File: src/rtl/spi_slave_periph_pkg.sv
// Shared constants and types for the SPI slave peripheral and the MCU SPI driver.
package spi_slave_periph_pkg;

    localparam int unsigned DATA_W = 32;
    localparam int unsigned BYTE_W = 8;
    localparam int unsigned ADDR_W = 3;
    localparam int unsigned CNT_W  = 3;

    // Register byte offsets on the CPU data bus
    localparam int unsigned SPI_DATA_OFF   = 0;
    localparam int unsigned SPI_STATUS_OFF = 4;

    // STATUS register bit positions
    localparam int unsigned SPI_RDY_BIT  = 0;
    localparam int unsigned SPI_BUSY_BIT = 1;
    localparam int unsigned SPI_OVR_BIT  = 2;
    localparam int unsigned SPI_IE_BIT   = 3;

    typedef enum logic {
        ST_IDLE  = 1'b0,
        ST_SHIFT = 1'b1
    } spi_state_t;

endpackage

File: src/rtl/spi_sync.sv
// Two-flop synchroniser plus registered level/rise/fall detect for one asynchronous bit.
module spi_sync #(
    parameter logic RST_VAL = 1'b0
) (
    input  logic clk_i,
    input  logic rst_i,
    input  logic d_i,
    output logic level_o,
    output logic rise_o,
    output logic fall_o
);

    logic meta_q;
    logic sync_q;
    logic level_q;
    logic rise_q;
    logic fall_q;

    always_ff @(posedge clk_i) begin
        if (rst_i) begin
            meta_q  <= RST_VAL;
            sync_q  <= RST_VAL;
            level_q <= RST_VAL;
            rise_q  <= 1'b0;
            fall_q  <= 1'b0;
        end else begin
            meta_q  <= d_i;
            sync_q  <= meta_q;
            level_q <= sync_q;
            rise_q  <= sync_q & ~level_q;
            fall_q  <= ~sync_q & level_q;
        end
    end

    assign level_o = level_q;
    assign rise_o  = rise_q;
    assign fall_o  = fall_q;

endmodule

File: src/rtl/spi_slave_periph.sv
// Memory-mapped SPI mode-0 slave with DATA/STATUS registers.
// Optional interrupt output enabled by SPI_SLAVE_PERIPH_IRQ_EN.
module spi_slave_periph
    import spi_slave_periph_pkg::*;
(
    input  logic              clk,
    input  logic              rst,
    input  logic [ADDR_W-1:0] addr,
    input  logic              we,
    input  logic              re,
    input  logic [DATA_W-1:0] wd,
    output logic [DATA_W-1:0] rd,
    input  logic              sck,
    input  logic              ss,
    input  logic              mosi,
    output logic              miso
`ifdef SPI_SLAVE_PERIPH_IRQ_EN
    ,
    output logic              irq
`endif
);

    logic sck_rise, sck_fall, ss_rise, ss_fall, mosi_lvl;
    logic unused_sck_lvl, unused_ss_lvl, unused_mosi_rise, unused_mosi_fall;
    logic unused_c;

    spi_sync #(.RST_VAL(1'b0)) u_sync_sck (
        .clk_i(clk), .rst_i(rst), .d_i(sck),
        .level_o(unused_sck_lvl), .rise_o(sck_rise), .fall_o(sck_fall)
    );

    // ss resets low so a frame held across reset is ignored until the next falling edge
    spi_sync #(.RST_VAL(1'b0)) u_sync_ss (
        .clk_i(clk), .rst_i(rst), .d_i(ss),
        .level_o(unused_ss_lvl), .rise_o(ss_rise), .fall_o(ss_fall)
    );

    spi_sync #(.RST_VAL(1'b0)) u_sync_mosi (
        .clk_i(clk), .rst_i(rst), .d_i(mosi),
        .level_o(mosi_lvl), .rise_o(unused_mosi_rise), .fall_o(unused_mosi_fall)
    );

    assign unused_c = ^{addr[1:0], wd[DATA_W-1:BYTE_W]};

    spi_state_t          state_q, state_d;
    logic [CNT_W-1:0]    cnt_q, cnt_d;
    logic [BYTE_W-1:0]   rx_sh_q, rx_sh_d;
    logic [BYTE_W-1:0]   tx_sh_q, tx_sh_d;
    logic [BYTE_W-1:0]   rx_data_q, rx_data_d;
    logic [BYTE_W-1:0]   hold_q, hold_d;
    logic                rdy_q, rdy_d;
    logic                ovr_q, ovr_d;
    logic                miso_q, miso_d;
    logic [BYTE_W-1:0]   byte_c;
    logic                data_sel_c, stat_sel_c;
    logic                data_rd_c, data_wr_c, stat_wr_c;
    logic [DATA_W-1:0]   status_c;
`ifdef SPI_SLAVE_PERIPH_IRQ_EN
    logic                ie_q, ie_d;
    logic                irq_q;
`endif

    assign data_sel_c = (addr[2] == 1'(SPI_DATA_OFF >> 2));
    assign stat_sel_c = (addr[2] == 1'(SPI_STATUS_OFF >> 2));
    assign data_rd_c  = re & data_sel_c;
    assign data_wr_c  = we & data_sel_c;
    assign stat_wr_c  = we & stat_sel_c;
    assign byte_c     = {rx_sh_q[BYTE_W-2:0], mosi_lvl};

    // Frame FSM and register next-state
    always_comb begin
        state_d   = state_q;
        cnt_d     = cnt_q;
        rx_sh_d   = rx_sh_q;
        tx_sh_d   = tx_sh_q;
        rx_data_d = rx_data_q;
        hold_d    = hold_q;
        rdy_d     = rdy_q;
        ovr_d     = ovr_q;
`ifdef SPI_SLAVE_PERIPH_IRQ_EN
        ie_d      = ie_q;
        if (stat_wr_c) ie_d = wd[SPI_IE_BIT];
`endif
        if (data_wr_c) hold_d = wd[BYTE_W-1:0];
        if (data_rd_c) rdy_d = 1'b0;
        if (stat_wr_c && wd[SPI_OVR_BIT]) ovr_d = 1'b0;

        case (state_q)
            ST_IDLE: begin
                if (ss_fall) begin
                    state_d = ST_SHIFT;
                    cnt_d   = '0;
                    tx_sh_d = hold_d;
                end
            end
            ST_SHIFT: begin
                if (ss_rise) begin
                    state_d = ST_IDLE;
                    cnt_d   = '0;
                end else if (sck_rise) begin
                    rx_sh_d = byte_c;
                    if (cnt_q == CNT_W'(BYTE_W - 1)) begin
                        cnt_d   = '0;
                        tx_sh_d = hold_d;
                        // A read in the completion cycle frees the slot for the new byte
                        if (!rdy_q || data_rd_c) begin
                            rx_data_d = byte_c;
                            rdy_d     = 1'b1;
                        end else begin
                            ovr_d = 1'b1;
                        end
                    end else begin
                        cnt_d = cnt_q + CNT_W'(1);
                    end
                end else if (sck_fall && (cnt_q != '0)) begin
                    tx_sh_d = {tx_sh_q[BYTE_W-2:0], 1'b0};
                end
            end
            default: state_d = ST_IDLE;
        endcase

        miso_d = (state_d == ST_SHIFT) & tx_sh_d[BYTE_W-1];
    end

    always_ff @(posedge clk) begin
        if (rst) begin
            state_q   <= ST_IDLE;
            cnt_q     <= '0;
            rx_sh_q   <= '0;
            tx_sh_q   <= '0;
            rx_data_q <= '0;
            hold_q    <= '0;
            rdy_q     <= 1'b0;
            ovr_q     <= 1'b0;
            miso_q    <= 1'b0;
`ifdef SPI_SLAVE_PERIPH_IRQ_EN
            ie_q      <= 1'b0;
            irq_q     <= 1'b0;
`endif
        end else begin
            state_q   <= state_d;
            cnt_q     <= cnt_d;
            rx_sh_q   <= rx_sh_d;
            tx_sh_q   <= tx_sh_d;
            rx_data_q <= rx_data_d;
            hold_q    <= hold_d;
            rdy_q     <= rdy_d;
            ovr_q     <= ovr_d;
            miso_q    <= miso_d;
`ifdef SPI_SLAVE_PERIPH_IRQ_EN
            ie_q      <= ie_d;
            irq_q     <= ie_q & (rdy_q | ovr_q);
`endif
        end
    end

    always_comb begin
        status_c               = '0;
        status_c[SPI_RDY_BIT]  = rdy_q;
        status_c[SPI_BUSY_BIT] = (state_q == ST_SHIFT);
        status_c[SPI_OVR_BIT]  = ovr_q;
`ifdef SPI_SLAVE_PERIPH_IRQ_EN
        status_c[SPI_IE_BIT]   = ie_q;
`else
        status_c[SPI_IE_BIT]   = 1'b0;
`endif
    end

    assign rd   = data_sel_c ? DATA_W'(rx_data_q) : status_c;
    assign miso = miso_q;
`ifdef SPI_SLAVE_PERIPH_IRQ_EN
    assign irq  = irq_q;
`endif

endmodule

File: config.mk
export PLATFORM = ihp-sg13g2
export DESIGN_NAME = spi_slave_periph
export DESIGN_NICKNAME = d
export VERILOG_FILES = /design/src/rtl/spi_slave_periph_pkg.sv /design/src/rtl/spi_sync.sv /design/src/rtl/spi_slave_periph.sv
export SDC_FILE = /design/constraint.sdc
export NUM_CORES = 1
export LEC_CHECK = 0
export BUFFER_PORTS_ARGS = -buffer_cell sg13g2_buf_2
export CAP_MARGIN = 20
export CORE_MARGIN = 22
export CORE_UTILIZATION = 57
export DETAILED_ROUTE_END_ITERATION = 7
export GPL_ROUTABILITY_DRIVEN = 0
export GPL_TIMING_DRIVEN = 0
export PLACE_DENSITY = 0.89
export SLEW_MARGIN = 40
export SYNTH_ARGS = -nofsm -noshare
export SYNTH_HDL_FRONTEND = slang
export SYNTH_SLANG_ARGS = --single-unit
File: constraint.sdc
create_clock -name clk -period 1.46 [get_ports clk]
set_input_delay 0.219 -clock clk [delete_from_list [all_inputs] [get_ports clk]]
set_output_delay 0.219 -clock clk [all_outputs]
set_load 0.1 [all_outputs]
==> impl_metrics.toml, run 1 <==
[clock_tree]
clockRootBuffer = "buf_4"
clock_path_buffers = 2
cts_buffers = 9
clk_pin_slew_worst_paths_ns = 0.05
ctsHoldBuffers = 0
clk_latency_ns = 0.24
htreeDepth = 3
clock-sinks = 51
cts_tree = "built"

[synth]
synth_seq_cells = 51
synth-seq-area-share_pct = 55.5
yosys.area.top_type = "dfrbpq_1"
yosysWarningCount = 1
synth_cell_types = 30
synth_top_area_share_pct = 55.5
synth_area_um2 = 4500
syn_area_per_cell_um2 = 17.4
synthCells = 259
synth_area_leaders = "dfrbpq_1 (56%), buf_1 (5.2%), nand3b_1 (5.1%)"

[global_route]
antenna_found_initial = 0
grt_pass1_wl_um = 12200
grt_usage_pct = 6.31
grt_max_degree = 9
grt_pass1_vias = 1977
grt_overflow = 0

[power_and_ir_drop]
leakagePower_nw = 162
peakVddDrop_uv = 6040
fin_total_pwr_mw = 2.70
powerDensity_nw_per_um2 = 489

[sta]
slew_headroom_pct = 90.8
fin_ws_ns = 0.124
drv_slew = 0
hold_slack_ns = 0.132
timing.fmax_mhz = 748
post-route-min-period_ns = 1.34
hold_violations = 0
drv_fanout = 0
setup_viol = 0
min_period_over_period_pct = 91.5
tightest_slew_ns = 0.232
fin_skew_ns = 0.00465

[floorplanning]
coreArea_um2 = 7680
chipWidth_um = 133
start_util_pct = 58.6
die_area_um2 = 17600
pin_count = 75
nWellTaps = 0
die_h_um = 133
rows = 23

[placement]
port-buffer-count = 23
dp_slack_ns = 0.0265
hpwlAfterDp_um = 6190
numPlacedInstances = 370

[setup_path]
cp.arrival_ns = 1.45
regToRegEndpoint = "rx_data_q[0]$_SDFFE_PP0P_"
path_cells = "buf_8 -> buf_1 -> nand3_1 -> buf_1 -> or2_1 -> buf_2 -> buf_1 -> o21ai_1 -> a21oi_1"
start_kind = "flip-flop"
endpoint_kind = "flip-flop"
crit_path_frequent_cell = "buf_1"
rrSetupSlack_ns = 0.12
cpPeakStageDelay_ns = 0.20
crit_start = "u_sync_sck.rise_o$_SDFF_PP0_"
crit_path_top_delay_cell = "dfrbpq_1"
critPathCapture = "rx_data_q[0]$_SDFFE_PP0P_"
path_class = "reg -> reg"
path_max_fanout = 8
r2r-start = "u_sync_sck.rise_o$_SDFF_PP0_"
rr_worst_depth = 9
crit_required_ns = 1.57

[layout]
nets = 424
layout.cells.non_filler = 385
syn_to_final_growth_pct = 22.5
drive_gt1_share_pct = 11.2
fill_cells = 360
num_antenna_cells = 0

[drt]
metal4WireLength_um = 150
wl_metal2_um = 4750
wl_metal3_um = 2950
via_per_inst = 4.96
drtIter0Drc = 101
drc = 0
ant_nets = 0
post_drt_wl_per_cell_um = 20.4
wirelength_um = 7840
via_count = 1908
drt_first_pass_iters = 4

[flow_run]
max-cap-violations = 0

[run_status]
outcome = "finished clean"

[min_path]
holdCritPathClass = "in -> reg"
[cell usage in the layout, fill, tap and decap left out]
cell type  instances
a21o_1             2
a21oi_1           23
a221oi_1           1
a22oi_1            2
and2_1             4
and3_1             1
buf_1             47
buf_2             27
buf_4             12
buf_8              2
dfrbpq_1          51
inv_1             16
mux2_1            10
nand2_1           18
nand2b_1           6
nand3_1           12
nand3b_1          18
nand4_1            1
nor2_1             5
nor2_2             1
nor2b_1           24
nor3_1             4
nor3_2             1
nor4_1             5
o21ai_1           13
or2_1              1
or3_1              1
or4_1              2
tiehi             51
tielo             24
[area by class of cell]
| type | instances | area, um^2 | share of cell area (%) |
|---|---|---|---|
| inverter | 11 | 59.9 | 1.09 |
| sequential | 51 | 2500 | 45.3 |
| timing repair buffer | 39 | 327 | 5.92 |
| clock buffer | 9 | 131 | 2.37 |
| tie | 75 | 544 | 9.87 |
| multi-input combinational | 155 | 1570 | 28.6 |
| buffer | 40 | 350 | 6.35 |
| clock inverter | 5 | 27.2 | 0.494 |
[synth_stat cells (all sizes together)]
library cell   n
dfrbpq        51
buf           40
nor2b         24
a21oi         23
nand2         18
nand3b        18
o21ai         13
nand3         12
inv           11
mux2          10
nand2b         6
nor2           6
nor3           5
nor4           5
and2           4
a21o           2
a22oi          2
or4            2
a221oi         1
and3           1
nand4          1
or2            1
or3            1
tiehi          1
tielo          1
[what timing repair did]
action,4_1_cts,5_1_grt
setup buffers,0,1
resized for setup,0,1
endpoints found under the hold margin,0,0
endpoints found under the setup margin,0,7
[worst max-delay path, delay by kind of cell (launching register included)]
kind            cells  cell delay, ns
flops               1            0.20
compound gates      2            0.23
simple gates        2            0.24
buf+inv             5            0.54
[report_power, final]
| group | total (mW) | internal (mW) | switching [mW] |
|---|---|---|---|
| clock network | 0.535 | 0.237 | 0.298 |
| registers | 1.91 | 1.91 | 0.00508 |
| logic | 0.246 | 0.0616 | 0.184 |
| total | 2.70 | 2.21 | 0.487 |
[cell families (layout without fill, tap and decap cells)]
| kind of cell | Yosys count | count (layout) | synth area share, % |
|---|---|---|---|
| compound gates | 41 | 41 | 8.63 |
| buf+inv | 51 | 104 | 9.12 |
| flops | 51 | 51 | 55.5 |
| mux | 10 | 10 | 4.03 |
| simple gates | 104 | 104 | 22.3 |
| other cells | 2 | 75 | 0.323 |
[sequential cells by signal, indices dropped and copies added, names as in the netlist, 3 cells and up]
register and cells:
rx_sh_q 7, cnt_q 3, hold_q 8, rx_data_q 8, tx_sh_q 8
[how the worst min path moves through the flow]
stage / cells after the start / start / endpoint
after CTS: 2 / ss / u_sync_ss.meta_q$_SDFF_PP0_
after detailed placement: 1 / u_sync_sck.sync_q$_SDFF_PP0_ / u_sync_sck.fall_o$_SDFF_PP0_
final: 2 / sck / u_sync_sck.meta_q$_SDFF_PP0_
after floorplan: 1 / u_sync_sck.sync_q$_SDFF_PP0_ / u_sync_sck.fall_o$_SDFF_PP0_
after global placement: 1 / u_sync_ss.sync_q$_SDFF_PP0_ / u_sync_ss.fall_o$_SDFF_PP0_
after global routing: 2 / sck / u_sync_sck.meta_q$_SDFF_PP0_
[layer usage]
layer	GRT usage (%)	share of wire, %
Metal5	0	0
Metal4	0.0534	1.9
Metal3	8.60	38
Metal2	17.8	60
[through the flow]
| step | area (um^2) | setup TNS, ns | util, % |
|---|---|---|---|
| 5_1_grt | 5510 | -0.0185 | 71.8 |
| 6_report | 5510 | 0 | 71.8 |
| 3_3_place_gp | 5240 | 0 | 68.2 |
| 4_1_cts | 5500 | 0 | 71.7 |
| 3_5_place_dp | 5350 | 0 | 69.6 |
| 2_1_floorplan | 5030 | 0 | - |
No activity file was read; power rests on OpenSTA's default activity.
==> inputs of run 2 (changes only) <==
- CORE_UTILIZATION: 57 -> 45
- PLACE_DENSITY: 0.89 -> 0.73
==> run 2 against run 1 <==
Highest routed layer is now Metal5. Via count down 0.37%. Largest cell class unchanged. Power rose by 0.32%. Die area up 17%.
==> impl_metrics.toml, run 2 (same netlist as run 1, synthesis figures left out) <==
[clock_tree]
clockRootBuffer = "buf_4"
clock_path_buffers = 2
cts_buffers = 9
clk_pin_slew_worst_paths_ns = 0.05
cts_tree = "built"
clk_latency_ns = 0.24
ctsHoldBuffers = 0
htreeDepth = 3
clock-sinks = 51

[sta]
rsz0062_at_grt = "no"
drv_slew = 0
setup_viol = 0
fin_skew_ns = 0.00701
post-route-min-period_ns = 1.34
slew_headroom_pct = 90.3
timing.fmax_mhz = 747
timing.setup.tns_ns = 0
min_period_over_period_pct = 91.7
drv_fanout = 0
tightest_slew_ns = 0.243
hold_violations = 0

[power_and_ir_drop]
swShare_pct = 18.3
p_int_mw = 2.21
seqPwrFrac_pct = 70.8
powerDensity_nw_per_um2 = 491
peakVddDrop_uv = 3980
leakagePower_nw = 283
p_sw_mw = 0.496
p_comb_share_pct = 9.1
p_clk_share_pct = 20.1

[floorplanning]
die_h_um = 144
start_util_pct = 45.8
chipWidth_um = 144
nWellTaps = 0
coreArea_um2 = 9810
rows = 26
die_area_um2 = 20700
pin_count = 75

[setup_path]
crit_path_frequent_cell = "buf_8"
cpPeakStageDelay_ns = 0.19
path_class = "reg -> reg"
cp.arrival_ns = 1.44
endpoint_kind = "flip-flop"
crit_required_ns = 1.56
path_max_fanout = 8
crit_path_top_delay_cell = "dfrbpq_1"
rrSetupSlack_ns = 0.12
start_kind = "flip-flop"
path_cells = "buf_8 -> buf_1 -> nand3_1 -> o21ai_1 -> buf_4 -> buf_8 -> buf_2 -> nand2_1 -> a21oi_1"

[global_route]
grt_overflow = 0
antenna_found_initial = 0
grt_pass1_vias = 1933
grt_max_degree = 9
grt_pass1_wl_um = 12100
grt_usage_pct = 5.50

[drt]
via_per_inst = 4.94
post_drt_wl_per_cell_um = 20.4
via_count = 1901
ant_nets = 0
wl_metal3_um = 3240
drt_first_pass_iters = 4
drc = 0
wl_metal2_um = 4450
drtIter0Drc = 77
wirelength_um = 7860
metal4WireLength_um = 163

[layout]
drive_gt1_share_pct = 11.2
top_regs = "hold_q: 8 flops, rx_data_q: 8 flops, tx_sh_q: 8 flops"
final_cell_mix = "dfrbpq_1 (51), tiehi (51), buf_1 (47)"
nets = 424
syn_to_final_growth_pct = 22.5
design_area_um2 = 5510
num_antenna_cells = 0

[flow_run]
max-cap-violations = 0

[placement]
hpwlAfterDp_um = 6250
port-buffer-count = 23
place_area_um2 = 5350

[min_path]
holdCritPathClass = "in -> reg"

[run_status]
outcome = "finished clean"
==> run 2: final timing paths <==
check,start,to,depth (start not counted)
worst max register to register,u_sync_sck.rise_o$_SDFF_PP0_,miso$_SDFF_PP0_,9
worst min-delay path,sck,u_sync_sck.meta_q$_SDFF_PP0_,2
worst min register to register,u_sync_sck.sync_q$_SDFF_PP0_,u_sync_sck.fall_o$_SDFF_PP0_,1
worst max-delay path,u_sync_sck.rise_o$_SDFF_PP0_,miso$_SDFF_PP0_,9
==> run 2: power by group through the flow <==
stage	combinational, mW	clock [mW]	sequential (mW)
detailed placement	0.240	0	1.94
floorplan	0.205	0	1.94
CTS	0.240	0.573	1.91
global route	0.263	0.615	1.91
finish	0.246	0.544	1.91
global placement	0.232	0	1.94
==> run 2: stage by stage <==
| step | util (%) | total power, mW | hold slack, ns | setup slack, ns | cells |
|---|---|---|---|---|---|
| after detailed placement | 54.5 | 2.18 | 0.243 | -0.0167 | 370 |
| after global placement | 53.4 | 2.17 | 0.240 | 0.267 | 355 |
| after CTS | 56.1 | 2.73 | 0.114 | 0.0323 | 384 |
| after floorplan | - | 2.15 | 0.233 | 0.295 | 332 |
| final | 56.2 | 2.70 | 0.130 | 0.121 | 385 |
| after global routing | 56.2 | 2.79 | 0.0981 | 0.00442 | 385 |
==> run 2: cell type report <==
type / count / area [um^2]
flip-flops and latches: 51 / 2500
clock buffers: 9 / 131
fillers: 581 / 4300
tie cells: 75 / 544
repair buffers: 39 / 327
inverters: 11 / 59.9
clock inverters: 5 / 27.2
multi-input cells: 155 / 1570
plain buffers: 40 / 350
==> run 2: layer usage <==
metal	up-vias	share of wire [%]	track usage, %
Metal1	1062	-	-
Metal2	807	57	14.6
Metal3	30	41	8.09
Metal4	2	2.1	0.116
Metal5	-	0.076	0
==> run 2: worst max-delay path: cells and delay by family (launching register included) <==
kind	cells	cell delay [ns]
flops	1	0.19
buf+inv	5	0.56
compound gates	2	0.26
simple gates	2	0.19
==> run 2: timing repair <==
| action | 4_1_cts | 5_1_grt |
|---|---|---|
| pin swaps | 0 | 1 |
| setup buffers | 0 | 1 |
| gates resized for setup | 1 | 0 |
| endpoints found under the setup margin | 2 | 5 |
